--- config.mk ---
export PLATFORM = ihp-sg13g2
export DESIGN_NAME = posit_weight_serializer
export DESIGN_NICKNAME = d
export VERILOG_FILES = /design/src/rtl/fp_posit_pkg.sv /design/src/rtl/sync_fifo.sv /design/src/rtl/posit_weight_serializer.sv
export SDC_FILE = /design/constraint.sdc
export NUM_CORES = 1
export LEC_CHECK = 0
export BUFFER_PORTS_ARGS = -buffer_cell sg13g2_buf_2
export CORE_MARGIN = 20
export CORE_UTILIZATION = 54
export DETAILED_ROUTE_END_ITERATION = 6
export GPL_ROUTABILITY_DRIVEN = 0
export PLACE_DENSITY = 0.78
export REMOVE_ABC_BUFFERS = 1
export SYNTH_ARGS = -nofsm -noshare
export SYNTH_HDL_FRONTEND = slang
export SYNTH_SLANG_ARGS = --single-unit
--- constraint.sdc ---
create_clock -name clk -period 1.1 [get_ports clk]
set_input_delay 0.22 -clock clk [delete_from_list [all_inputs] [get_ports clk]]
set_output_delay 0.22 -clock clk [all_outputs]
set_load 0.01 [all_outputs]
--- src/rtl/fp_posit_pkg.sv ---
// rtl/fp_posit_pkg.sv - shared constants, state encoding and precision clamp for the posit weight path
package fp_posit_pkg;

    localparam int PREC_MIN = 2;
    localparam int PREC_W   = 4;

    typedef enum logic {S_IDLE, S_SHIFT} state_t;

    function automatic logic [PREC_W-1:0] clamp_prec(input logic [PREC_W-1:0] p,
                                                     input logic [PREC_W-1:0] pmax);
        if (p < PREC_W'(PREC_MIN)) return PREC_W'(PREC_MIN);
        if (p > pmax) return pmax;
        return p;
    endfunction

endpackage

--- src/rtl/sync_fifo.sv ---
// rtl/sync_fifo.sv - first-word fall-through FIFO holding parallel weight words
module sync_fifo #(
    parameter int WIDTH = 8,
    parameter int DEPTH = 4,
    localparam int AW   = $clog2(DEPTH)
) (
    input  logic             clk,
    input  logic             rst,
    input  logic             push,
    input  logic             pop,
    input  logic [WIDTH-1:0] din,
    output logic [WIDTH-1:0] dout,
    output logic [AW:0]      count,
    output logic             full,
    output logic             empty
);

    logic [WIDTH-1:0] mem [DEPTH];
    logic [AW-1:0]    wptr;
    logic [AW-1:0]    rptr;
    logic             do_push;
    logic             do_pop;

    assign full    = (count == (AW+1)'(DEPTH));
    assign empty   = (count == '0);
    assign do_pop  = pop && !empty;
    // A full FIFO still takes a write when the same edge frees a slot.
    assign do_push = push && (!full || do_pop);
    assign dout    = mem[rptr];

    always_ff @(posedge clk) begin
        if (do_push) mem[wptr] <= din;
    end

    always_ff @(posedge clk or posedge rst) begin
        if (rst) begin
            wptr  <= '0;
            rptr  <= '0;
            count <= '0;
        end else begin
            if (do_push) wptr <= wptr + 1'b1;
            if (do_pop)  rptr <= rptr + 1'b1;
            case ({do_push, do_pop})
                2'b10:   count <= count + 1'b1;
                2'b01:   count <= count - 1'b1;
                default: count <= count;
            endcase
        end
    end

endmodule

--- src/rtl/posit_weight_serializer.sv ---
// rtl/posit_weight_serializer.sv - buffers parallel posit weights and shifts them out MSB-first, one bit per clock
module posit_weight_serializer
    import fp_posit_pkg::*;
#(
    parameter int MAX_PREC = 8,
    parameter int DEPTH    = 4
) (
    input  logic                clk,
    input  logic                rst,
    input  logic [PREC_W-1:0]   precision,
    input  logic                set,
    input  logic [MAX_PREC-1:0] w_in,
    input  logic                w_in_valid,
    output logic                w_in_ready,
    input  logic                hold,
    output logic                w,
    output logic                valid,
    output logic                word_start,
    output logic                word_last,
    output logic                busy,
    output logic                set_err
);

    localparam int                CW   = $clog2(DEPTH) + 1;
    localparam logic [PREC_W-1:0] PMAX = PREC_W'(MAX_PREC);

    state_t              state;
    logic [MAX_PREC-1:0] sreg;
    logic [MAX_PREC-1:0] head;
    logic [MAX_PREC-1:0] loaded;
    logic [PREC_W-1:0]   bcnt;
    logic [PREC_W-1:0]   n;
    logic [CW-1:0]       count;
    logic                full;
    logic                empty;
    logic                push;
    logic                pop;

    sync_fifo #(
        .WIDTH (MAX_PREC),
        .DEPTH (DEPTH)
    ) u_fifo (
        .clk   (clk),
        .rst   (rst),
        .push  (push),
        .pop   (pop),
        .din   (w_in),
        .dout  (head),
        .count (count),
        .full  (full),
        .empty (empty)
    );

    assign w_in_ready = !full;
    assign push       = w_in_valid && w_in_ready;
    assign busy       = (count != '0) || (state == S_SHIFT);
    // hold also defers the first pop out of IDLE, so a stalled consumer lets the FIFO fill.
    assign pop        = !empty && !hold && ((state == S_IDLE) || (bcnt == '0));
    assign loaded     = head << (PMAX - n);

    always_ff @(posedge clk or posedge rst) begin
        if (rst) begin
            state      <= S_IDLE;
            sreg       <= '0;
            bcnt       <= '0;
            n          <= PREC_W'(4);
            set_err    <= 1'b0;
            w          <= 1'b0;
            valid      <= 1'b0;
            word_start <= 1'b0;
            word_last  <= 1'b0;
        end else begin
            if (set) begin
                if (busy) set_err <= 1'b1;
                else      n       <= clamp_prec(precision, PMAX);
            end
            if (pop) begin
                state      <= S_SHIFT;
                sreg       <= loaded;
                bcnt       <= n - 1'b1;
                w          <= loaded[MAX_PREC-1];
                valid      <= 1'b1;
                word_start <= 1'b1;
                word_last  <= 1'b0;
            end else if (state == S_SHIFT && !hold) begin
                sreg       <= sreg << 1;
                word_start <= 1'b0;
                if (bcnt == '0) begin
                    state     <= S_IDLE;
                    w         <= 1'b0;
                    valid     <= 1'b0;
                    word_last <= 1'b0;
                end else begin
                    bcnt      <= bcnt - 1'b1;
                    w         <= sreg[MAX_PREC-2];
                    word_last <= (bcnt == PREC_W'(1));
                end
            end
        end
    end

endmodule
# After elaboration in Yosys (flattened, before gate mapping)
# Memory sizes are Yosys's and may differ from the RTL's.
# Cells that the tools add are included.
# W data, S select, Z words.
# word_totals
out_inout_bits	7
ff_bits	27
n_memories	1
mem_bits_rw	32
word_cells	81
# classes
n_eq_ne	5
n_shift	1
n_mux	30
n_reduce_logical	22
n_bitwise	2
magnitude_cmp	2
n_addsub	7
# memory_table
name	depth	width	read_ports	rd_clocked_by_memory_dff	wr	line	rtl
u_fifo.mem	4	8	1	0	1	sync_fifo.sv:18	logic [WIDTH-1:0] mem [DEPTH];
# op_table
operator	count
$mux W4	7
$mux W1	20
$mux W7	2
$reduce_and A2 Y1	4
$shl A8 B4 Y8	1
$sub A4 B1 Y4 const B	2
$logic_and A1 B1 Y1	6
$pmux W3 S2	1
$reduce_bool A2 Y1	3
$add A2 B1 Y2 const B	2
$eq A4 B1 Y1 const B	1
$gt A4 B4 Y1 const B	1
$logic_not A4 Y1	1
$lt A4 B2 Y1 const B	1
$sub A4 B4 Y4 const A	1
$add A3 B1 Y3 const B	1
$eq A3 B3 Y1 const B	1
$logic_not A1 Y1	3
$logic_not A3 Y1	1
$logic_or A1 B1 Y1	3
$reduce_bool A3 Y1	1
$sub A3 B1 Y3 const B	1
$eq A2 B1 Y1 const B	1
$eq A2 B2 Y1 const B	1
2 further kinds	3

# Logic depth before layout (Yosys ltp)
# Gate-level depths: netlist (run 1).
# logic_depth
depth_word	9
ltp_mapped	7
ltp_nobuf	5

# Cells and area by module
# Synthesis (run 1) repeated with hierarchy kept, for this count alone.
# unflattened
hier_cells	269
hier_area_um2	5570.1
# by_module_without_submodules
mod	area_per_inst_um2	seq_area_each_um2	cells_each	n_inst
sync_fifo	3322.2	1910.6	127	1
posit_weight_serializer	2247.9	979.8	142	1

# Least setup slack after synthesis (run 1)
# No wires, ideal clock.
# synth_timing
kind	register -> register
from	register bcnt[0]
to	register sreg[4]
required_ns	0.977
path_buffers	2
setup_ns	0.123
synth_period_minus_slack_ns	1.131
arrival_ns	1.008
path_slack_ns	-0.031
stages_incl_launch_ff	8
cell_sequence	dfrbpq_1 -> or4_1 -> a221oi_1 -> buf_4 -> and2_2 -> buf_8 -> a221oi_1 -> a21oi_1
# synth_via
elab_chain_len	4
# synth_lines
item	line	rtl
from (decl)	posit_weight_serializer.sv:31	logic [PREC_W-1:0] bcnt;
from (signal assigned)	posit_weight_serializer.sv:80	bcnt <= n - 1'b1;
from (signal assigned)	posit_weight_serializer.sv:94	bcnt <= bcnt - 1'b1;
$logic_not A4 Y1 (*)	posit_weight_serializer.sv:58	assign pop = !empty && !hold && ((state == S_IDLE) || (bcnt == '0));
$logic_or A1 B1 Y1 (*)	posit_weight_serializer.sv:58	
$logic_and A1 B1 Y1 (*)	posit_weight_serializer.sv:58	
$mux W7 or $reduce_bool A2 Y1 (tied branches)	-	
to (signal assigned)	posit_weight_serializer.sv:79	sreg <= loaded;
to (signal assigned)	posit_weight_serializer.sv:86	sreg <= sreg << 1;
to (decl)	posit_weight_serializer.sv:28	logic [MAX_PREC-1:0] sreg;
# Every way passes the cells marked *; elsewhere a longest branch is shown, timed or not.
# A chain may end at the register's enable or synchronous reset.

# Final worst setup path (run 1)
# layout_timing
from	register bcnt[3]
to	register bcnt[3]
# layout_via
elab_chain_len	5
# layout_lines
item
branches (longest 5 deep; another with $sub A4 B1 Y4)
# Several ways; the timed one is not identified. The select of a mux whose other input is x is not followed.

==> run summary, run 1 <==
Startpoint types: register
Synth Area per Inst: 20.4 um2
CP endpoint kind: register
Hold slack final: 103 ps
Overall die height: 142 um
Routed wire per std cell: 24.4 um
DR vias: 2431
R2R depth: 8
DIE WIDTH: 142 um
Final Hold Fails: 0
Vias in the first global route: 2514
GRT overflow: 0
Final setup fails: 16
Period minus WS final: 1190 ps
Peak supply drop: 26000 uV
Buffers added on ports: 23
Post-Layout Cell Count: 411
RSZ-0062 raised after global routing: yes
Worst-path cell chain: or4_1 -> a221oi_1 -> buf_2 -> buf_2 -> buf_8 -> nor2_2 -> o21ai_1 -> o21ai_1
Ports: 24
HPWL after DPL: 7310 um
Pwr dens: 1470 nW/um2
DR pass1 iterations: 4
Starting Density: 56.4%
Clock Tree Buf Depth: 2
Crit-path slowest cell: or4_1
Synth area leaders: dfrbpq_1, mux2_1, mux4_1
Lkg Pwr: 240 nW
Clock Latency Late Sink: 330 ps
Critical path type: register to register
Setup tns final: -704 ps
CTS buffer count: 17
Final Net Count: 425
Max-cap violations: 0
Rows: 26
Max-slew headroom: 91.5%
Failing checks: fanout limit, setup timing
Clock-pin slew on the worst setup and hold paths: 30 ps
Cells after synthesis: 277
Clock Sinks: 59
Area leader, netlist: dfrbpq_1
Synth Flop Type: dfrbpq_1
Status: finished with violations
Setup WS post-layout: -87.5 ps
Synth Warn #: 1
Final worst-path cycle share: 108%
Area occupied by multi-input gates: 2550 um2
Final Util: 70.6%
Synth-to-layout area growth: 25.3%
Antenna diodes: 0
Mapped Area: 5660 um2
Arr. time, crit path: 1400 ps
Initial antenna violation count: 0
Placed Cells: 371
Tap cell count: 0
Yosys reg bits: 59
Core Footprint: 10000 um2
Crit path max fanout: 7
Routed wire length: 10000 um
DRC viols: 0
Post-synth cell types: 34
Root buf cell: buf_4
HP Class: input port to register
CP required: 1310 ps
Share of layout cells above drive strength 1: 20.0%
FMAX: 842 MHz
Tot GR Track Use: 7.16%
Max-fanout violation count: 1
Hold Crit Depth: 2
Area of the die: 20300 um2
Sequential Area: 2900 um2
CTS tree: built
Setup Skew: 3.45 ps
Slowest cell delay on critical path: 230 ps
Top-area cell type share of the netlist area: 51.0%
First-pass GRT wire length: 15900 um
Sequential element share of the synthesized area: 51.0%
ANT nets after route: 0
Vias per cell: 5.91
Filler instances: 435
Cts hold-fix bufs: 0
Flop2flop setup slack: -90 ps
Worst slew pin tran: 213 ps
Final Max Slew Viols: 0
Largest net degree at the start of global routing: 17
DR iter-0 viols: 139
CTS H-tree depth: 4
Overall Power: 10.5 mW
## area by class of cell
cell class              count  area share (%)
flip-flops and latches     59            40.9
inverters                  15            1.15
multi-input cells         187            36.0
clock inverters             5           0.384
tie cells                  32            3.27
clock buffers              17            5.52
repair buffers             96            12.8
## critical path: cells and delay by family (launching register included)
family	cells	cell delay, ps
compound gates	3	340
buf+inv	3	300
simple gates	2	260
flops	1	180
## registers in the layout, summed over array words and instances, names as in the netlist
| register | cells |
|---|---|
| u_fifo.mem | 32 |
| sreg | 7 |
| bcnt | 4 |
| n | 4 |
| u_fifo.count | 3 |
| u_fifo.rptr | 2 |
| u_fifo.wptr | 2 |
| set_err | 1 |
| state | 1 |
| w | 1 |
| word_last | 1 |
| word_start | 1 |
## logic make-up (layout without fill, tap and decap cells)
logic type / count (synthesis) / in the layout / synth area share [%]
AND/OR/NAND/NOR: 77 / 77 / 12.3
buffers and inverters: 30 / 133 / 4.77
XOR/XNOR: 9 / 9 / 2.31
multiplexers: 53 / 53 / 20.5
flip-flops: 59 / 59 / 51.0
AO/OA/AOI/OAI: 48 / 48 / 8.96
other: 1 / 32 / 0.128
## cells in the final DEF (no fill, tap or decap), drive strengths merged, types with 6 or more instances in the layout
| cell | Yosys | layout |
|---|---|---|
| a21o | 7 | 7 |
| a21oi | 6 | 6 |
| a22oi | 11 | 11 |
| buf | 15 | 113 |
| dfrbpq | 59 | 59 |
| inv | 15 | 20 |
| mux2 | 43 | 43 |
| mux4 | 10 | 10 |
| nand2 | 18 | 18 |
| nor2 | 14 | 14 |
| nor2b | 8 | 8 |
| nor3 | 10 | 10 |
| o21ai | 19 | 19 |
| tiehi | 1 | 32 |
| xnor2 | 6 | 6 |
## final timing paths
path | startpoint | endpoint
max | bcnt[3] | bcnt[3]
min | w_in[6] | u_fifo.mem[0][6]
max reg2reg | bcnt[3] | bcnt[3]
min reg2reg | word_last | word_last
max in group asynchronous | rst | word_start
min in group asynchronous | rst | sreg[4]
## metrics by stage
stage,cell area [um2],setup WS (ps)
2_1_floorplan,5700,-470
3_3_place_gp,6420,-79.3
3_5_place_dp,6420,-118
4_1_cts,6930,-88.1
5_1_grt,7100,-202
6_report,7100,-87.5
## Yosys cell counts, types with 2 or more instances
cell type / n
buf_1: 6
dfrbpq_1: 59
xnor2_1: 6
buf_8: 4
a22oi_1: 11
a21oi_1: 6
nand3b_1: 4
inv_1: 15
nor4_1: 4
buf_2: 4
and2_1: 4
mux2_1: 43
o21ai_1: 19
a221oi_1: 5
nor2_1: 14
or2_1: 3
nor3_1: 9
nor2b_1: 8
xor2_1: 3
nand2b_1: 3
a21o_1: 7
nand2_1: 18
nand3_1: 2
mux4_1: 10
## what timing repair did
action                                  4_1_cts  5_1_grt
endpoints found under the setup margin       14       42
setup buffers                                 7       13
pin swaps                                     5       13
resized for setup                             9       16
## power by group
| group | switching [mW] | internal (mW) |
|---|---|---|
| clock | 0.613 | 1.11 |
| combinational | 1.67 | 2.20 |
| sequential | 0.512 | 4.36 |
| total | 2.79 | 7.67 |
## per-layer routing
metal   global-route usage, %  up-vias  routed length [um]
Metal1                      -     1290                   -
Metal2                   19.6     1080                5820
Metal3                   10.2       59                3930
Metal4                      0        2                 277
Metal5                      0        -                   3
(Power assumes the default switching activity.)
==> run 2, diff against run 1 <==
Settings changed: GPL_TIMING_DRIVEN set to 0, TNS_END_PERCENT set to 10.
==> run 2 against run 1 <==
Effect of this change: the flow still finishes with violations (fanout limit, setup timing); clock skew hardly changed; combinational power decreased by 7.8%; power is 2.5% lower; sequential cell count is the same.
==> run summary, run 2 (same netlist as run 1, synthesis figures left out) <==
Max-fanout violation count: 1 (unchanged)
Critical path type: register to register (unchanged)
Commonest non-fill, non-tap cells in the layout: dfrbpq_1, mux2_1, tiehi, buf_2, buf_1 (was dfrbpq_1, buf_1, mux2_1, buf_2, tiehi)
Clock-pin slew on the worst setup and hold paths: 30 ps (about the same)
Final Max Slew Viols: 0 (unchanged)
Clock Sinks: 59 (unchanged)
Buffers added on ports: 23 (unchanged)
Failing checks: fanout limit, setup timing (unchanged)
CTS H-tree depth: 4 (unchanged)
Share of layout cells above drive strength 1: 21.0% (was 20.0%)
Lkg Pwr: 248 nW (was 240 nW)
Rows: 26 (unchanged)
Starting Density: 56.4% (unchanged)
Biggest register: u_fifo.mem (unchanged)
CP endpoint kind: register (unchanged)
Setup WS post-layout: -155 ps (was -87.5 ps)
Crit path max fanout: 5 (was 7)
Final setup fails: 18 (was 16)
Synth-to-layout area growth: 20.4% (was 25.3%)
RR Startpoint: bcnt[1] (was bcnt[3])
Period minus WS final: 1250 ps (was 1190 ps)
Clock Latency Late Sink: 330 ps (about the same)
CP required: 1310 ps (about the same)
Regs by FF count: u_fifo.mem: 32 flops, sreg: 7 flops (unchanged)
Tot GR Track Use: 6.76% (was 7.16%)
DR pass1 iterations: 4 (unchanged)
Worst Setup SP: bcnt[1] (was bcnt[3])
Fin area: 6820 um2 (was 7100 um2)
Final Net Count: 390 (was 425)
HP Class: input port to register (unchanged)
HPWL after DPL: 6680 um (was 7310 um)
Routed wire length: 9570 um (was 10000 um)
CTS tree: built (unchanged)
GRT overflow: 0 (unchanged)
First-pass GRT wire length: 14800 um (was 15900 um)
Routed wire per std cell: 25.4 um (was 24.4 um)
Startpoint types: register (unchanged)
Flop2flop setup slack: -150 ps (was -90 ps)
Final Hold Fails: 0 (unchanged)
Setup Skew: 3.70 ps (was 3.45 ps)
Peak supply drop: 16000 uV (was 26000 uV)
Core Footprint: 10000 um2 (unchanged)
Status: finished with violations (unchanged)
DIE WIDTH: 142 um (unchanged)
Worst slew pin tran: 242 ps (was 213 ps)
Placed Area: 6040 um2 (was 6420 um2)
Arr. time, crit path: 1460 ps (was 1400 ps)
Max-slew headroom: 90.3% (was 91.5%)
CTS buffer count: 17 (unchanged)
Largest net degree at the start of global routing: 17 (unchanged)
Ports: 24 (unchanged)
R2r endpoint: bcnt[1] (was bcnt[3])
R2R depth: 9 (was 8)
Vias per cell: 6.21 (was 5.91)
Final Util: 67.9% (was 70.6%)
Worst setup path endpoint: bcnt[1] (was bcnt[3])
DR iter-0 viols: 202 (was 139)
Area of the die: 20300 um2 (unchanged)
Initial antenna violation count: 0 (unchanged)
Cts hold-fix bufs: 0 (unchanged)
Filler instances: 472 (was 435)
Root buf cell: buf_4 (unchanged)
RSZ-0062 raised after global routing: yes (unchanged)
ANT nets after route: 0 (unchanged)
Final worst-path cycle share: 114% (was 108%)
FMAX: 797 MHz (was 842 MHz)
Tap cell count: 0 (unchanged)
Commonest non-fill, non-tap cell in the layout: dfrbpq_1 (unchanged)
Setup tns final: -1620 ps (was -704 ps)
DRC viols: 0 (unchanged)
Antenna diodes: 0 (unchanged)
Max-cap violations: 0 (unchanged)
Max reg flops: 32 (unchanged)
DR vias: 2336 (was 2431)
Clock Tree Buf Depth: 2 (unchanged)
Hold slack final: 85.4 ps (was 103 ps)
Vias in the first global route: 2312 (was 2514)
Pwr dens: 1500 nW/um2 (was 1470 nW/um2)
Pre-CTS setup slack: -447 ps (was -118 ps)
Overall die height: 142 um (unchanged)
## run 2: worst min path at each step
stage | startpoint | end | slack [ps] | cells past startpoint
2_1_floorplan | sreg[3] | sreg[3] | 260 | 2
3_3_place_gp | set_err | set_err | 270 | 1
3_5_place_dp | set_err | set_err | 280 | 1
4_1_cts | set | set_err | 70 | 2
5_1_grt | w_in[4] | u_fifo.mem[1][4] | 70 | 2
6_report | set | set_err | 90 | 2
## run 2: layer usage
layer / wire [um] / up-vias / GRT usage [%]
Metal3: 3760 / 70 / 9.78
Metal4: 379 / 3 / 0
Metal2: 5400 / 1049 / 18.3
Metal5: 24 / - / 0
Metal1: - / 1214 / -
## run 2: final cells by class
cell class	instances	area, um2	share of cell area, %
inverter	15	81.6	1.20
sequential	59	2910	42.6
timing repair buffer	61	644	9.44
multi-input combinational	187	2530	37.2
clock buffer	17	392	5.75
tie	32	232	3.41
clock inverter	5	27.2	0.399
## run 2: report_power, final
group / total [mW] / switching [mW] / internal [mW]
sequential: 4.90 / 0.522 / 4.37
clock: 1.73 / 0.625 / 1.11
combinational: 3.57 / 1.53 / 2.04
total: 10.2 / 2.68 / 7.52
## run 2: worst max-delay path, stage by stage (launching register included)
cell	delay, ps
dfrbpq_2	190
or4_1	230
a221oi_1	160
buf_2	130
buf_8	90
buf_16	70
buf_2	80
nor2b_2	40
o21ai_1	90
o21ai_1	60
## run 2: repair_timing
item,4_1_cts,5_1_grt
pin swaps,7,14
endpoints found under the setup margin,56,29
resized for setup,33,8
gates cloned,0,0
setup buffers,7,14
## run 2: per-stage QoR
stage	instances	total power, mW
after floorplan	293	7.14
after global placement	316	7.77
after detailed placement	334	7.96
after CTS	362	10.0
after global routing	376	10.7
final	376	10.2
==> run 3, diff against run 2 <==
Settings changed: CORE_UTILIZATION 54 to 60, PLACE_DENSITY 0.78 to 0.82.
Clock period 1.1 ns to 1.6 ns, I/O delays scaled along.
==> run 3 against run 2 <==
Effect of this change: the run ends with fanout limit unresolved; cell area decreased by 5.1%; combinational power decreased by 39%; sequential share of layout area increased by 2.0 points; die area decreased by 7.2%; routed wire length decreased by 6.6%; core utilization increased by 5.7 points; worst hold slack improved by 100 ps; fmax decreased by 14%; critical path type unchanged; largest cell class unchanged.
==> run summary, run 3 (same netlist as run 1, synthesis figures left out) <==
Clock Sinks: 59 (unchanged)
Share of layout cells above drive strength 1: 13.4% (was 21.0%)
Commonest non-fill, non-tap cell in the layout: dfrbpq_1 (unchanged)
Core Footprint: 8800 um2 (was 10000 um2)
Status: finished with violations (unchanged)
CTS H-tree depth: 4 (unchanged)
CTS tree: built (unchanged)
Cts hold-fix bufs: 0 (unchanged)
R2r endpoint: sreg[4] (was bcnt[1])
Regs by FF count: u_fifo.mem: 32 flops, sreg: 7 flops (unchanged)
Setup tns final: 0 ps (was -1620 ps)
Max reg flops: 32 (unchanged)
Crit path max fanout: 8 (was 5)
RSZ-0062 raised after global routing: no (was yes)
Max-fanout violation count: 1 (unchanged)
HP Start: set (unchanged)
HPWL after DPL: 6750 um (was 6680 um)
Final setup fails: 0 (was 18)
Biggest register: u_fifo.mem (unchanged)
Area of the die: 18800 um2 (was 20300 um2)
Placed Cells: 333 (was 334)
Final Util: 73.6% (was 67.9%)
Routed wire per std cell: 25.0 um (was 25.4 um)
Endpoint, Worst Hold: set_err (unchanged)
Largest net degree at the start of global routing: 17 (unchanged)
Worst slew pin tran: 580 ps (was 242 ps)
DRC viols: 0 (unchanged)
Final worst-path cycle share: 90.9% (was 114%)
Arr. time, crit path: 1660 ps (was 1460 ps)
Pwr dens: 1030 nW/um2 (was 1500 nW/um2)
DR pass1 iterations: 4 (unchanged)
RR Startpoint: u_fifo.rptr[0] (was bcnt[1])
CP required: 1800 ps (was 1310 ps)
Final Max Slew Viols: 0 (unchanged)
Antenna diodes: 0 (unchanged)
Max-cap violations: 0 (unchanged)
Ports: 24 (unchanged)
Final Hold Fails: 0 (unchanged)
Slowest cell delay on critical path: 250 ps (was 230 ps)
Max-slew headroom: 76.9% (was 90.3%)
Top cell by count, worst path: mux2_1
Initial antenna violation count: 0 (unchanged)
DR iter-0 viols: 141 (was 202)
Flop2flop setup slack: 150 ps (was -150 ps)
Hold slack final: 186 ps (was 85.4 ps)
Starting Density: 64.4% (was 56.4%)
Tot GR Track Use: 6.84% (was 6.76%)
DIE WIDTH: 137 um (was 142 um)
CTS buffer count: 17 (unchanged)
Routed wire length: 8940 um (was 9570 um)
Clock-pin slew on the worst setup and hold paths: 30 ps (about the same)
Overall die height: 137 um (was 142 um)
Rows: 24 (was 26)
R2R depth: 6 (was 9)
Post-Layout Cell Count: 357 (was 376)
Period minus WS final: 1450 ps (was 1250 ps)
Critical path type: register to register (unchanged)
Lkg Pwr: 187 nW (was 248 nW)
Buffers added on ports: 23 (unchanged)
ANT nets after route: 0 (unchanged)
Synth-to-layout area growth: 14.4% (was 20.4%)
Vias in the first global route: 2301 (was 2312)
Clock Tree Buf Depth: 2 (unchanged)
Crit-path slowest cell: buf_1 (was or4_1)
DR vias: 2236 (was 2336)
HP Class: input port to register (unchanged)
Clock Latency Late Sink: 330 ps (about the same)
Failing checks: fanout limit (was fanout limit, setup timing)
Hold Crit Depth: 2 (unchanged)
CP endpoint kind: register (unchanged)
FMAX: 687 MHz (was 797 MHz)
Worst-path cell chain: buf_1 -> mux2_1 -> mux2_1 -> mux4_1 -> a221oi_1 -> a21oi_1 (was or4_1 -> a221oi_1 -> buf_2 -> buf_8 -> buf_16 -> buf_2 -> nor2b_2 -> o21ai_1 -> o21ai_1)
Tap cell count: 0 (unchanged)
First-pass GRT wire length: 14500 um (was 14800 um)
Peak supply drop: 7860 uV (was 16000 uV)
Vias per cell: 6.26 (was 6.21)
Final Net Count: 371 (was 390)
Root buf cell: buf_4 (unchanged)
Setup Skew: 10.4 ps (was 3.70 ps)
Commonest non-fill, non-tap cells in the layout: dfrbpq_1, mux2_1, tiehi, buf_2, inv_1 (was dfrbpq_1, mux2_1, tiehi, buf_2, buf_1)
GRT overflow: 0 (unchanged)
Startpoint types: register (unchanged)
run 3: cell types whose count changed in the layout (fill, tap and decap cells not counted), moves of 3 or more:
cell and change:
buf_1 -6, dfrbpq_2 -10, buf_4 -4, nand2_2 -3, dfrbpq_1 +10, nand2_1 +3, buf_2 -3, buf_8 -5
run 3: critical path, delay by kind of cell, from the launching register on:
kind / cells / cell delay [ps]
buf+inv: 1 / 250
flops: 1 / 200
compound gates: 2 / 260
mux: 3 / 610
run 3: power breakdown:
part	switching, mW	total (mW)	internal (mW)
clock	0.421	1.18	0.761
combinational	0.983	2.16	1.18
sequential	0.336	3.32	2.98
total	1.74	6.66	4.92
run 3: per-stage QoR:
step | setup slack (ps) | total power [mW] | cell area, um2
finish | 145 | 6.66 | 6480
global route | 34.3 | 6.99 | 6480
CTS | 23.1 | 6.66 | 6450
detailed placement | 44.8 | 5.46 | 6030
global placement | -320 | 5.34 | 5910
floorplan | 29.7 | 4.91 | 5700
run 3: worst max-delay path by stage:
stage,depth (start not counted),to,slack (ps),from
after CTS,7,u_fifo.count[1],20,bcnt[0]
final,6,sreg[4],150,u_fifo.rptr[0]
after global routing,6,sreg[4],30,u_fifo.rptr[0]
after floorplan,5,sreg[4],30,bcnt[0]
after global placement,5,sreg[4],-320,bcnt[0]
after detailed placement,7,u_fifo.count[1],40,bcnt[0]
run 3: cell type report:
cell class	instances	area, um2
Clock buffer	17	392
Clock inverter	5	27.2
Fill cell	380	2320
Inverter	15	81.6
Multi-Input combinational cell	187	2500
Sequential cell	59	2890
Tie cell	32	232
Timing Repair Buffer	42	352
run 3: timing repair:
item	4_1_cts	5_1_grt
endpoints found under the setup margin	0	8
setup buffers	0	2
resized for setup	0	4
run 3: layer usage:
layer	wire length [um]	global-route usage (%)	up-vias	share of wire [%]
Metal5	0	0	-	0
Metal2	4950	18.3	998	55
Metal4	321	0	0	3.6
Metal3	3670	10.1	54	41
Metal1	-	-	1184	-
